===== config.mk =====
export PLATFORM = asap7
export DESIGN_NAME = clk_freq_monitor_flat
export DESIGN_NICKNAME = d
export VERILOG_FILES = /design/src/rtl/clk_freq_monitor_pkg.sv /design/src/rtl/clk_freq_monitor_if.sv /design/src/rtl/clk_freq_monitor_edge_sync.sv /design/src/rtl/clk_freq_monitor.sv /design/src/flat_wrapper.sv
export SDC_FILE = /design/constraint.sdc
export NUM_CORES = 1
export LEC_CHECK = 0
export ABC_AREA = 1
export ABC_CLOCK_PERIOD_IN_PS = 1070
export BUFFER_PORTS_ARGS = -buffer_cell BUFx2_ASAP7_75t_R
export CAP_MARGIN = 5
export CORE_MARGIN = 1
export CORE_UTILIZATION = 56
export CORNER = WC
export CTS_BUF_LIST = BUFx8_ASAP7_75t_R
export DETAILED_ROUTE_END_ITERATION = 12
export GPL_TIMING_DRIVEN = 0
export HOLD_SLACK_MARGIN = 5.0
export PLACE_DENSITY = 0.78
export SLEW_MARGIN = 20
export SYNTH_ARGS = -nofsm -noshare
export SYNTH_HDL_FRONTEND = slang
export SYNTH_SLANG_ARGS = --single-unit

===== constraint.sdc =====
# times in ps, capacitances in fF
create_clock -name wb_clk_i -period 1070 [get_ports wb_clk_i]
set_input_delay 107 -clock wb_clk_i [delete_from_list [all_inputs] [get_ports wb_clk_i]]
set_output_delay 107 -clock wb_clk_i [all_outputs]
set_load 10 [all_outputs]

===== src/rtl/clk_freq_monitor_pkg.sv =====
// Shared types and default parameters for the multi-channel clock-frequency monitor.
package clk_freq_monitor_pkg;

    localparam int DEF_NUM_CH      = 4;
    localparam int DEF_CNT_W       = 16;
    localparam int DEF_WIN_W       = 16;
    localparam int DEF_SYNC_STAGES = 2;

    typedef enum logic [1:0] {
        ST_IDLE  = 2'd0,
        ST_ARM   = 2'd1,
        ST_COUNT = 2'd2,
        ST_LATCH = 2'd3
    } state_t;

endpackage


===== src/rtl/clk_freq_monitor_if.sv =====
// Control/result bundle of clk_freq_monitor; master drives the controls, slave is the monitor.
interface clk_freq_monitor_if #(
    parameter int NUM_CH = 4,
    parameter int CNT_W  = 16,
    parameter int WIN_W  = 16
) ();
    logic                    start;
    logic                    stop;
    logic                    continuous;
    logic [WIN_W-1:0]        window;
    logic [NUM_CH*CNT_W-1:0] exp_min;
    logic [NUM_CH*CNT_W-1:0] exp_max;
    logic                    busy;
    logic                    done;
    logic [NUM_CH*CNT_W-1:0] count_o;
    logic [NUM_CH-1:0]       pass;
    logic [NUM_CH-1:0]       sat;

    modport master (
        output start, stop, continuous, window, exp_min, exp_max,
        input  busy, done, count_o, pass, sat
    );

    modport slave (
        input  start, stop, continuous, window, exp_min, exp_max,
        output busy, done, count_o, pass, sat
    );
endinterface


===== src/rtl/clk_freq_monitor_edge_sync.sv =====
// One monitored clock brought into the wb_clk_i domain and reduced to a rising-edge pulse.
// SYNC_STAGES must be at least 2.
module clk_mon_edge_sync
    import clk_freq_monitor_pkg::*;
#(
    parameter int SYNC_STAGES = DEF_SYNC_STAGES
) (
    input  logic wb_clk_i,
    input  logic wb_rst_i,
    input  logic async_in,
    output logic edge_pulse
);
    logic [SYNC_STAGES-1:0] sync_q;
    logic                   prev_q;

    // NOTE: sequential state uses non-blocking assignments so every flop samples pre-edge values.
    always_ff @(posedge wb_clk_i) begin
        if (wb_rst_i) begin
            sync_q <= '0;
            prev_q <= 1'b0;
        end else begin
            sync_q <= {sync_q[SYNC_STAGES-2:0], async_in};
            prev_q <= sync_q[SYNC_STAGES-1];
        end
    end

    assign edge_pulse = sync_q[SYNC_STAGES-1] & ~prev_q;
endmodule


===== src/rtl/clk_freq_monitor.sv =====
// Multi-channel clock-frequency monitor: gated edge counting, min/max check, one-shot or continuous.
// Optional sticky failure interrupt (irq/irq_clr) when CLK_FREQ_MONITOR_IRQ_EN is defined.
module clk_freq_monitor
    import clk_freq_monitor_pkg::*;
#(
    parameter int NUM_CH      = DEF_NUM_CH,
    parameter int CNT_W       = DEF_CNT_W,
    parameter int WIN_W       = DEF_WIN_W,
    parameter int SYNC_STAGES = DEF_SYNC_STAGES
) (
    input  logic              wb_clk_i,
    input  logic              wb_rst_i,
    input  logic [NUM_CH-1:0] mon_clk,
`ifdef CLK_FREQ_MONITOR_IRQ_EN
    input  logic              irq_clr,
    output logic              irq,
`endif
    clk_freq_monitor_if.slave bus
);
    localparam logic [CNT_W-1:0] CNT_MAX = '1;

    state_t                  state;
    logic [WIN_W-1:0]        win_q;
    logic [WIN_W-1:0]        win_cnt;
    logic                    cont_q;
    logic                    stop_seen;
    logic [NUM_CH*CNT_W-1:0] min_q;
    logic [NUM_CH*CNT_W-1:0] max_q;
    logic [CNT_W-1:0]        cnt [NUM_CH];
    logic [NUM_CH-1:0]       live_sat;
    logic [NUM_CH-1:0]       edge_pulse;
    logic [NUM_CH-1:0]       pass_next;

    for (genvar g = 0; g < NUM_CH; g++) begin : g_sync
        clk_mon_edge_sync #(.SYNC_STAGES(SYNC_STAGES)) u_sync (
            .wb_clk_i   (wb_clk_i),
            .wb_rst_i   (wb_rst_i),
            .async_in   (mon_clk[g]),
            .edge_pulse (edge_pulse[g])
        );
    end

    // Inverted bounds (min > max) can never satisfy both compares, so they fail naturally.
    // NOTE: every always_comb output gets a default first so no latch can be inferred.
    always_comb begin
        pass_next = '0;
        for (int i = 0; i < NUM_CH; i++) begin
            pass_next[i] = (cnt[i] >= min_q[i*CNT_W +: CNT_W]) &&
                           (cnt[i] <= max_q[i*CNT_W +: CNT_W]);
        end
    end

    assign bus.busy = (state != ST_IDLE);

    always_ff @(posedge wb_clk_i) begin
        if (wb_rst_i) begin
            state       <= ST_IDLE;
            win_q       <= '0;
            win_cnt     <= '0;
            cont_q      <= 1'b0;
            stop_seen   <= 1'b0;
            min_q       <= '0;
            max_q       <= '0;
            live_sat    <= '0;
            bus.done    <= 1'b0;
            bus.count_o <= '0;
            bus.pass    <= '0;
            bus.sat     <= '0;
            // NOTE: the counter array is a handful of flops, not a RAM, so it is reset like any register.
            for (int i = 0; i < NUM_CH; i++) cnt[i] <= '0;
        end else begin
            bus.done <= 1'b0;
            if (state != ST_IDLE && bus.stop) stop_seen <= 1'b1;

            case (state)
                ST_IDLE: begin
                    if (bus.start) begin
                        win_q  <= bus.window;
                        cont_q <= bus.continuous;
                        min_q  <= bus.exp_min;
                        max_q  <= bus.exp_max;
                        state  <= ST_ARM;
                    end
                end
                ST_ARM: begin
                    win_cnt  <= win_q;
                    live_sat <= '0;
                    for (int i = 0; i < NUM_CH; i++) cnt[i] <= '0;
                    state <= (win_q == '0) ? ST_LATCH : ST_COUNT;
                end
                ST_COUNT: begin
                    for (int i = 0; i < NUM_CH; i++) begin
                        if (edge_pulse[i]) begin
                            if (cnt[i] == CNT_MAX) live_sat[i] <= 1'b1;
                            else                   cnt[i] <= cnt[i] + CNT_W'(1);
                        end
                    end
                    if (win_cnt == WIN_W'(1)) state   <= ST_LATCH;
                    else                      win_cnt <= win_cnt - WIN_W'(1);
                end
                ST_LATCH: begin
                    for (int i = 0; i < NUM_CH; i++) bus.count_o[i*CNT_W +: CNT_W] <= cnt[i];
                    bus.pass <= pass_next;
                    bus.sat  <= live_sat;
                    bus.done <= 1'b1;
                    // A stop arriving in this very cycle still ends the run.
                    if (cont_q && !stop_seen && !bus.stop) begin
                        state <= ST_ARM;
                    end else begin
                        state     <= ST_IDLE;
                        stop_seen <= 1'b0;
                    end
                end
                default: state <= ST_IDLE;
            endcase
        end
    end

`ifdef CLK_FREQ_MONITOR_IRQ_EN
    // Sticky failure flag; a failing LATCH outranks a simultaneous clear.
    always_ff @(posedge wb_clk_i) begin
        if (wb_rst_i)                                                irq <= 1'b0;
        else if (state == ST_LATCH && ((~pass_next != '0) || (live_sat != '0))) irq <= 1'b1;
        else if (irq_clr)                                            irq <= 1'b0;
    end
`endif
endmodule


===== src/flat_wrapper.sv =====
// flat-port wrapper written by rule: the top's interface ports become plain ports
module clk_freq_monitor_flat import clk_freq_monitor_pkg::*;
#(
    parameter int NUM_CH      = DEF_NUM_CH,
    parameter int CNT_W       = DEF_CNT_W,
    parameter int WIN_W       = DEF_WIN_W,
    parameter int SYNC_STAGES = DEF_SYNC_STAGES
)
  (wb_clk_i, wb_rst_i, mon_clk, bus_start, bus_stop, bus_continuous, bus_window, bus_exp_min, bus_exp_max, bus_busy, bus_done, bus_count_o, bus_pass, bus_sat);
  clk_freq_monitor_if #(.NUM_CH(NUM_CH), .CNT_W(CNT_W), .WIN_W(WIN_W)) bus_i ();
  input  logic wb_clk_i;
  input  logic wb_rst_i;
  input  logic [NUM_CH-1:0] mon_clk;
  input wire logic [$bits(bus_i.start)-1:0] bus_start;
  input wire logic [$bits(bus_i.stop)-1:0] bus_stop;
  input wire logic [$bits(bus_i.continuous)-1:0] bus_continuous;
  input wire logic [$bits(bus_i.window)-1:0] bus_window;
  input wire logic [$bits(bus_i.exp_min)-1:0] bus_exp_min;
  input wire logic [$bits(bus_i.exp_max)-1:0] bus_exp_max;
  output wire logic [$bits(bus_i.busy)-1:0] bus_busy;
  output wire logic [$bits(bus_i.done)-1:0] bus_done;
  output wire logic [$bits(bus_i.count_o)-1:0] bus_count_o;
  output wire logic [$bits(bus_i.pass)-1:0] bus_pass;
  output wire logic [$bits(bus_i.sat)-1:0] bus_sat;
  assign bus_i.start = bus_start;
  assign bus_i.stop = bus_stop;
  assign bus_i.continuous = bus_continuous;
  assign bus_i.window = bus_window;
  assign bus_i.exp_min = bus_exp_min;
  assign bus_i.exp_max = bus_exp_max;
  assign bus_busy = bus_i.busy;
  assign bus_done = bus_i.done;
  assign bus_count_o = bus_i.count_o;
  assign bus_pass = bus_i.pass;
  assign bus_sat = bus_i.sat;
  clk_freq_monitor #(.NUM_CH(NUM_CH), .CNT_W(CNT_W), .WIN_W(WIN_W), .SYNC_STAGES(SYNC_STAGES)) u_core (.wb_clk_i(wb_clk_i), .wb_rst_i(wb_rst_i), .mon_clk(mon_clk), .bus(bus_i));
endmodule

After elaboration in Yosys (flattened, before gate mapping)
Memory sizes are Yosys's and may differ from the RTL's.
Cells that the tools add are included.
Widths: inputs -> output; s select.
{ "op_classes": {"addsub": 5, "magnitude_cmp": 8, "n_eq_ne": 19, "n_mux": 53, "n_bitwise": 16, "reduce_logical": 20} }
{ "op_table": {"columns": ["operator", "count"], "rows": [
  ["$mux 16", 9],
  ["$add 16x1->16 const B", 4],
  ["$eq 16x16->1 const B", 4],
  ["$ge 16x16->1", 4],
  ["$le 16x16->1", 4],
  ["$mux 1", 39],
  ["$pmux 16 s2", 1],
  ["$eq 16x1->1 const B", 1],
  ["$logic_not 16->1", 1],
  ["$sub 16x1->16 const B", 1],
  ["$ne 2x2->1 const B", 6],
  ["$reduce_and 3->1", 4],
  ["$ne 2x1->1 const B", 5],
  ["$or 1x1->1", 8],
  ["$pmux 2 s4", 1],
  ["$pmux 4 s2", 1],
  ["$logic_and 1x1->1", 7],
  ["$reduce_and 2->1", 3],
  ["$and 1x1->1", 4],
  ["$eq 2x2->1 const B", 2],
  ["$mux 2", 2],
  ["$not 1->1", 4],
  ["$reduce_bool 2->1", 2],
  ["$eq 2x1->1 const B", 1],
  ["2 further kinds", 3]
]} }
{ "totals": {"regBits": 253, "ramBits": 64, "inputBits": 153, "word_cells": 145, "mem_count": 1} }
{ "memory_table": {"columns": ["name", "depth", "width", "read_ports", "rd_ports_with_merged_regs", "write_ports", "line", "text"], "rows": [
  ["u_core.cnt", 4, 16, 4, 0, 4, "clk_freq_monitor.sv:29", "logic [CNT_W-1:0] cnt [NUM_CH];"]
]} }

Logic depth before layout (Yosys ltp)
Gate-level depths: netlist of the first run.
An unclocked memory read counts as a cell.
{ "depth": {"word_depth": 8, "ltp_mapped": 11} }

Modules after synthesis
From an unflattened synthesis of the first run, not the netlist that was laid out.
{ "hier_totals": {"hier_cells": 2205, "area_unflattened_um2": 260.909} }
{ "modules_own_cells": {"columns": ["module", "instances", "cells_each", "area_each_um2", "seq_area_each_um2"], "rows": [
  ["clk_freq_monitor", 1, 2169, 255.660, 88.938],
  ["clk_mon_edge_sync", 4, 9, 1.312, 0.875]
]} }

Least setup slack after synthesis of the first run
OpenSTA, ideal clock, no wires.
{ "synth_timing": {"path_type": "flip-flop to flip-flop", "start": "memory u_core.cnt[0][1]", "end": "memory u_core.cnt[0][13]", "setup_time_ps": 29.9, "arrival_time_ps": 442.6, "setup_slack_ps": 597.5, "stages_incl_launch_ff": 10, "path_buffers": 1, "path_cell_list": "DFFHQNx1 > NOR2x2 > NAND3x2 > NOR2x2 > NAND3x2 > NOR3x1 > AOI21x1 > BUFx6f > OAI21x1 > OAI21x1"} }
{ "synth_rtl": {"columns": ["element", "line"], "rows": [
  ["start, declared", "clk_freq_monitor.sv:29"]
]} }

Final worst setup path of the first run
{ "layout_timing": {"start": "register u_core.state[1]", "end": "register u_core.win_cnt[2]"} }
{ "layout_via": {"elab_chain_len": 3, "word_cells_on_any_way": 6, "cone_classes": "3 x eq/ne; 1 x mux; 2 x reduce/logical"} }
{ "layout_lines": {"columns": ["element", "line", "text"], "rows": [
  ["start, declared", "clk_freq_monitor.sv:22", "state_t state;"],
  ["start signal, assigned", "clk_freq_monitor.sv:89", "state <= (win_q == '0) ? ST_LATCH : ST_COUNT;"],
  ["$eq 2x2->1 / $eq 2x1->1 (equally long branches)", "clk_freq_monitor.sv:75", "case (state)"],
  ["$ne 2x2->1 (no source line) / $reduce_bool 2->1 (equally long branches)", null, null],
  ["$reduce_and 2->1 (no source line)", null, null],
  ["end signal, assigned", "clk_freq_monitor.sv:86", "win_cnt <= win_q;"],
  ["end signal, assigned", "clk_freq_monitor.sv:99", "else win_cnt <= win_cnt - WIN_W'(1);"],
  ["end, declared", "clk_freq_monitor.sv:24", "logic [WIN_W-1:0] win_cnt;"]
]} }
Parallel ways exist; a longest one is shown, timed or not.
A chain may end at the register's enable or synchronous reset.

==> impl_metrics.ini, run 1 <==
[global_routing]
top_usage_layer = M2
track_usage_pct = 12.3
grt_util_m4_pct = 3.79
grt_max_degree = 11
grt_pass1_vias = 17500
grt_overflow = 0
grt_pass1_wl_um = 8850
grt_use_m2_pct = 28.7
grt_util_m3_pct = 24.8

[logic_synthesis]
yosys_warnings = 1
yosysTopAreaCellShare_pct = 35.5
synthCells = 2182
yosysSeqAreaShare_pct = 35.5
synth_cell_types = 38
syn-num-nets = 2335
syn-mean-instance-area_um2 = 0.119
synth_area_um2 = 260
yosysTopAreaCell = DFFHQNx1
ys_seq_elements = 317
synth_area_leaders = DFFHQNx1 35%, NAND2x1 7.7%, INVx1 6.8%

[critical_path]
reg2reg_setup_slack_ps = 522
path_class = flop to flop
cp.arrival_ps = 644
worstPathMaxFanout = 10
cp.required_ps = 1166
r2r-start = u_core.state[1]
start_kind = flop
reg2reg_depth = 8
rr_endpoint = u_core.win_cnt[2]
end_kind = flop

[outcome]
status = finished, final reports clean

[finish]
final_common_cell = BUFx2
area_delta_synth_final_pct = 11.6
finish.instance_area_um2 = 291
fillCellCount = 2452
multi_input_area_um2 = 133
layout.cells.non_filler = 2630
nets = 2603
final_cell_mix = 432 x BUFx2, 416 x INVx1, 317 x DFFHQNx1, 230 x NAND2x1, 182 x NOR2x1
drive_gt1_share_pct = 34.6
register_area_um2 = 92.4
antennaDiodeCount = 0

[floorplanning]
ioPinCount = 227
floorplan.initialDensity_pct = 56.8
fp.dieH_um = 23.6
die_w_um = 23.6
die_area_um2 = 555
fp.coreArea_um2 = 458
rows = 79

[min_path]
holdCritPathClass = input pin to flop
min-delay-start = mon_clk[1]
min_to = u_core.g_sync[1].u_sync.sync_q[0]
hold_path_depth = 2

[placed_design]
numPortBuffers = 226
place_area_um2 = 282
post-place-cells = 2566
place_congestion = 0.592
preCtsSetupSlack_ps = 537
hpwl_um = 4530

[timing]
finalSetupViolCount = 0
drv_slew = 0
min_period_ps = 548
setup_ws_ps = 522
rsz0062_at_grt = no
fin_setup_tns_ps = 0
period_share_pct = 51.2
final_hold_viol_count = 0
finClkSkew_ps = 7.97
worst-slew-pin-transition_ps = 206
fmax_ghz = 1.82
max_slew_margin_pct = 35.5

[cts]
post_cts_resized = 0
cts_buffers = 40
htree_levels = 2
clk_pin_slew_ps = 22
postCtsHoldBufs = 0
cts_buffer_depth = 3
cts_tree = built
clock_latency_ps = 121
root_buffer = BUFx8
clock-sinks = 317
postCtsSetupRepairBufs = 0

[power_and_ir_drop]
p_leak_uw = 3.69
ir_drop_mv = 1.84
powerDensity_mw_per_mm2 = 2930

[drt]
drtPass1Iterations = 4
vias = 18500
drc = 0
drt_wl_total_um = 5750
antenna_left = 0
wl_per_cell_um = 2.18
detail_route.iter0.violations = 270
vias_per_cell = 7.05

[run]
maxCapViolations = 0
==> layout make-up <==
class                           count  area share, %
Multi-Input combinational cell   1231           45.7
Sequential cell                   317           31.8
Inverter                          410           6.21
Buffer                            224           5.92
Timing Repair Buffer              226           5.67
Clock buffer                       49           2.95
Tap cell                          158           1.58
Clock inverter                     15          0.231
==> power by group <==
part / leakage [uW] / switching (uW) / internal (uW)
clock: 0.167 / 96.3 / 123
combinational: 2.68 / 148 / 131
sequential: 0.841 / 24.0 / 327
total: 3.69 / 268 / 580
==> Yosys cell counts, drive strengths merged <==
library cell,count
DFFHQN,317
XNOR2,31
XOR2,52
OA211,107
NOR2,188
MAJ,35
NOR3,10
AND3,40
NAND2,234
AND5,2
AND4,12
AO21,101
OA21,27
OAI21,77
AOI21,67
INV,410
OAI22,18
OR3,14
AOI22,17
AO32,11
AO22,82
BUF,224
NAND3,17
OR4,6
AOI221,1
AOI211,2
OR2,2
AND2,78
==> metrics by stage <==
stage | utilization (%) | power [uW] | hold slack (ps)
after global routing | 63.4 | 880 | 7.17
after global placement | 61.4 | 637 | 78.4
after CTS | 63.4 | 854 | 11.8
after floorplan | - | 598 | 71.7
final | 63.4 | 852 | 16.9
after detailed placement | 61.4 | 641 | 80.6
==> worst max path at each step <==
stage               slack, ps  depth (start not counted)                  to        startpoint
finish                    522                          8   u_core.win_cnt[2]   u_core.state[1]
CTS                       530                          8   u_core.win_cnt[2]   u_core.state[1]
global route              503                          8  u_core.win_cnt[14]   u_core.state[1]
global placement          537                          8   u_core.win_cnt[2]   u_core.state[1]
detailed placement        537                          8  u_core.win_cnt[14]   u_core.state[1]
floorplan                 598                          9   u_core.cnt[0][13]  u_core.cnt[0][1]
==> sequential cells by signal, indices dropped and copies added, names as in the netlist, 8 cells and up <==
name,cells
u_core.win_cnt,16
u_core.g_sync.u_sync.sync_q,8
u_core.bus.count_o,64
u_core.min_q,64
u_core.win_q,16
u_core.max_q,64
u_core.cnt,64
==> critical path: stages, from the launching register on <==
cell	delay (ps)
DFFHQNx1	117
INVx1	53
NOR2x1	60
INVx1	55
NAND2x1	47
INVx1	52
BUFx2	69
AO21x1	47
AOI21x1	19
==> metal layers <==
metal | wire length [um] | up-vias | share of wire [%]
M1 | - | 7381 | -
M6 | 0 | 0 | 0
M3 | 2720 | 1035 | 47
M2 | 2240 | 9941 | 39
M5 | 192 | 0 | 3.3
M7 | 0 | - | 0
M4 | 600 | 184 | 10
==> kinds of logic (layout without fill, tap and decap cells) <==
| family | after synthesis | after routing | share of synthesized area (%) |
|---|---|---|---|
| buffers and inverters | 634 | 924 | 13.5 |
| and+or+nand+nor | 603 | 603 | 21.6 |
| AOI/OAI and AO/OA | 510 | 510 | 22.5 |
| DFF | 317 | 317 | 35.5 |
| xor gates and xnor gates | 83 | 83 | 5.11 |
| adders and majority gates | 35 | 35 | 1.76 |
Power figures use the tool's default switching activity.
==> inputs of run 2 (changes only) <==
ABC_CLOCK_PERIOD_IN_PS = 550   (was 1070)
clock period = 550 ps   (was 1070 ps; I/O delays follow)
==> impl_metrics.ini, run 2 (synthesized netlist as in run 1, its figures left out) <==
[outcome]
status = finished, final reports clean

[timing]
finalSetupViolCount = 0
period_share_pct = 96.0
fin_setup_tns_ps = 0
rsz0062_at_grt = no
min_period_ps = 528
worst-slew-pin-transition_ps = 213
max_slew_margin_pct = 33.4
drv_slew = 0
fmax_ghz = 1.89
final_hold_viol_count = 0
finClkSkew_ps = 7.80

[drt]
vias_per_cell = 6.99
drt_wl_total_um = 5800
drtPass1Iterations = 4
top_layer = M5
wl_per_cell_um = 2.16
m3_length_um = 2750
drc = 0
vias = 18800
antenna_left = 0
wl_m2_um = 2260
detail_route.iter0.violations = 293
wl_m4_um = 584

[power_and_ir_drop]
switchingPower_uw = 524
powerDensity_mw_per_mm2 = 5640
p_int_uw = 1130
p_leak_uw = 3.75
netSwitchingFraction_pct = 31.5
p_clk_share_pct = 25.7
total_power_uw = 1660
ir_drop_mv = 3.57
p_seq_share_pct = 41.1
combPwrFrac_pct = 33.3

[critical_path]
end_kind = flop
start_kind = flop
cp_slowest_stage_delay_ps = 120
worstPathMaxFanout = 10
reg2reg_setup_slack_ps = 22
path_class = flop to flop
cpMaxStageDelayCell = DFFHQNx1
crit_chain = NOR2x2 > NAND3x2 > NOR2x2 > NAND3x2 > NOR3x1 > AOI21x1 > BUFx6f > OAI21x1 > OAI21x1
r2r-start = u_core.cnt[0][1]
cp.arrival_ps = 624
cp.required_ps = 647
setup.worst_path.start = u_core.cnt[0][1]

[placed_design]
hpwl_um = 4530
place_congestion = 0.592
numPortBuffers = 226
post-place-cells = 2566

[min_path]
holdCritPathClass = input pin to flop
min-delay-start = bus_start

[cts]
cts_tree = built
cts_buffers = 40
htree_levels = 2
root_buffer = BUFx8
clock-sinks = 317
clk_pin_slew_ps = 22
cts_buffer_depth = 3
clock_latency_ps = 120

[floorplanning]
die_w_um = 23.6
ioPinCount = 227
fp.dieH_um = 23.6
fp.coreArea_um2 = 458
die_area_um2 = 555
floorplan.initialDensity_pct = 56.8
rows = 79

[global_routing]
grt_overflow = 0
grt_pass1_wl_um = 8940
track_usage_pct = 12.4
grt_max_degree = 11
grt_pass1_vias = 17700

[run]
maxCapViolations = 0

[finish]
area_delta_synth_final_pct = 13.2
final_common_cell = BUFx2
drive_gt1_share_pct = 36.1
final_cell_mix = 486 x BUFx2, 416 x INVx1, 317 x DFFHQNx1, 230 x NAND2x1, 182 x NOR2x1
fillCellCount = 2445
layout.cells.non_filler = 2685
antennaDiodeCount = 0
nets = 2658
==> run 2: cell count changes in the layout (fill, tap and decap cells not counted) <==
cell   previous run  this run
BUFx2           432       486
BUFx3             6         7
==> run 2: worst max-delay path, delay by kind of cell (launching register included) <==
family | cells | cell delay [ps]
AOI/OAI and AO/OA | 3 | 103
buffers and inverters | 1 | 56
DFF | 1 | 120
and+or+nand+nor | 5 | 219
==> run 2: stage by stage <==
stage / hold WS [ps] / worst slack [ps] / instance area [um2] / util (%)
after floorplan: 66.0 / 77.5 / 260 / -
after global placement: 78.4 / 17.2 / 282 / 61.4
after detailed placement: 80.6 / 16.6 / 282 / 61.4
after CTS: 10.4 / 10.5 / 295 / 64.2
after global routing: 8.73 / 1.16 / 295 / 64.3
final: 14.8 / 22.2 / 295 / 64.3
==> run 2: cell type report <==
class | count | area (um2) | area share [%]
multi-input cells | 1231 | 133 | 45.0
flip-flops and latches | 317 | 92.4 | 31.4
repair buffers | 281 | 20.5 | 6.95
inverters | 410 | 18.1 | 6.13
plain buffers | 224 | 17.2 | 5.84
clock buffers | 49 | 8.57 | 2.91
well taps | 158 | 4.61 | 1.56
clock inverters | 15 | 0.671 | 0.227
==> run 2: timing repair <==
item                                    4_1_cts  5_1_grt
endpoints found under the setup margin        0        8
resized for setup                             0        0
hold buffers                                 51        0
endpoints found under the hold margin        47        0
setup buffers                                 0        4
==> run 2: power by group through the flow <==
| stage | clock (uW) | sequential (uW) | combinational (uW) |
|---|---|---|---|
| 3_3_place_gp | 0 | 699 | 536 |
| 6_report | 426 | 683 | 553 |
| 2_1_floorplan | 0 | 694 | 466 |
| 3_5_place_dp | 0 | 700 | 543 |
| 4_1_cts | 430 | 683 | 550 |
| 5_1_grt | 450 | 686 | 580 |
==> run 2: path summary, 6_finish.rpt <==
kind	cells past startpoint	end
max reg2reg	9	u_core.cnt[0][13]
min	3	u_core.state[0]
min reg2reg	1	u_core.g_sync[0].u_sync.prev_q
max	9	u_core.cnt[0][13]
==> run 2: metal layers <==
layer | GRT usage (%) | vias to the layer above
M4 | 3.75 | 193
M6 | 0 | 0
M3 | 25.1 | 1015
M7 | 0 | -
M5 | 2.87 | 0
M2 | 28.8 | 10100
M1 | - | 7491
==> inputs of run 3 (changes only) <==
ABC_CLOCK_PERIOD_IN_PS = 570   (was 550)
CORE_UTILIZATION = 59   (was 56)
MAX_ROUTING_LAYER = M5   (was default)
PLACE_DENSITY = 0.82   (was 0.78)
clock period = 570 ps   (was 550 ps; I/O delays follow)
==> impl_metrics.ini, run 3 (synthesized netlist as in run 1, its figures left out) <==
[cts]
cts_buffers = 41
cts_buffer_depth = 3
postCtsSetupRepairBufs = 0
root_buffer = BUFx8
clk_pin_slew_ps = 23
clock_latency_ps = 123
clock-sinks = 317
cts_tree = built
htree_levels = 2

[critical_path]
path_class = flop to flop
end_kind = flop
cp.required_ps = 667
start_kind = flop
reg2reg_depth = 8
cp.arrival_ps = 639
worstPathMaxFanout = 10

[run]
maxCapViolations = 0

[power_and_ir_drop]
ir_drop_mv = 2.79
p_leak_uw = 3.75
powerDensity_mw_per_mm2 = 5500

[floorplanning]
die_w_um = 23.0
rows = 77
fp.dieH_um = 23.0
floorplan.initialDensity_pct = 59.8
ioPinCount = 227
die_area_um2 = 530
fp.coreArea_um2 = 436

[global_routing]
track_usage_pct = 17.0
grt_pass1_wl_um = 8960
grt_pass1_vias = 17800
grt_max_degree = 12
grt_overflow = 0

[min_path]
hold_path_depth = 3
holdCritPathClass = input pin to flop

[finish]
nets = 2655
final_common_cell = BUFx2
antennaDiodeCount = 0
drive_gt1_share_pct = 36.1
final_cell_mix = 483 x BUFx2, 417 x INVx1, 316 x DFFHQNx1, 230 x NAND2x1, 182 x NOR2x1
fillCellCount = 2310
area_delta_synth_final_pct = 13.4

[timing]
max_slew_margin_pct = 36.2
drv_slew = 0
setup_ws_ps = 28.0
finClkSkew_ps = 9.82
final_hold_viol_count = 0
period_share_pct = 95.1
fmax_ghz = 1.84
fin_setup_tns_ps = 0
min_period_ps = 542
finalSetupViolCount = 0
worst-slew-pin-transition_ps = 204
rsz0062_at_grt = no

[drt]
drt_wl_total_um = 5820
drc = 0
detail_route.iter0.violations = 336
vias = 18900
wl_per_cell_um = 2.17
antenna_left = 0
drtPass1Iterations = 6
vias_per_cell = 7.03

[placed_design]
preCtsSetupSlack_ps = 26.6
hpwl_um = 4520
numPortBuffers = 226
place_congestion = 0.647

[outcome]
status = finished, final reports clean
[run 3: layout make-up]
class                           instances  area (um2)  area share [%]
Timing Repair Buffer                  277        20.2            6.84
Inverter                              410        18.1            6.12
Sequential cell                       317        92.5            31.3
Buffer                                224        17.2            5.83
Tap cell                              154        4.49            1.52
Clock inverter                         19        1.22           0.415
Clock buffer                           51        8.92            3.02
Multi-Input combinational cell       1231         133            45.0
[run 3: final timing paths]
check / start / to / slack [ps]
max: u_core.state[1] / u_core.win_cnt[9] / 28
max reg2reg: u_core.state[1] / u_core.win_cnt[9] / 28
min reg2reg: u_core.g_sync[2].u_sync.sync_q[0] / u_core.g_sync[2].u_sync.sync_q[1] / 67
min: bus_start / u_core.state[0] / 12
[run 3: report_power, final]
part | switching, uW | internal, uW
Sequential | 45.7 | 613
Clock | 190 | 242
Combinational | 281 | 249
Total | 516 | 1100
[run 3: worst max-delay path: stages (launching register included)]
cell and delay (ps):
DFFHQNx2 110, INVx1 46, NOR2x1 61, INVx1 57, NAND2x1 48, INVx1 53, BUFx2 71, AO21x1 48
AOI21x1 20
[run 3: stage by stage]
stage                     hold slack, ps  cells  total power, uW  cell area (um2)  utilization (%)
after floorplan                     68.0   2182             1120              260                -
after global placement              72.3   2562             1190              281             64.6
after detailed placement            72.1   2562             1200              281             64.6
after CTS                           8.20   2683             1620              295             67.8
after global routing                5.85   2683             1670              295             67.8
final                               12.0   2683             1620              295             67.8
[run 3: repair_timing]
action | CTS | global route
resized for setup | 0 | 1
hold buffers | 51 | 0
endpoints found under the setup margin | 0 | 5
endpoints found under the hold margin | 47 | 0
[run 3: metal layers]
metal  share of wire (%)  wire, um  track usage (%)  vias to the layer above
M3                    49      2840             27.1                     1074
M6                     0         0                -                        0
M5                   3.2       187             3.04                        0
M2                    38      2230             30.7                    10100
M7                     0         0                -                        -
M4                   9.7       564             2.67                      187
M1                     -         -                -                     7491
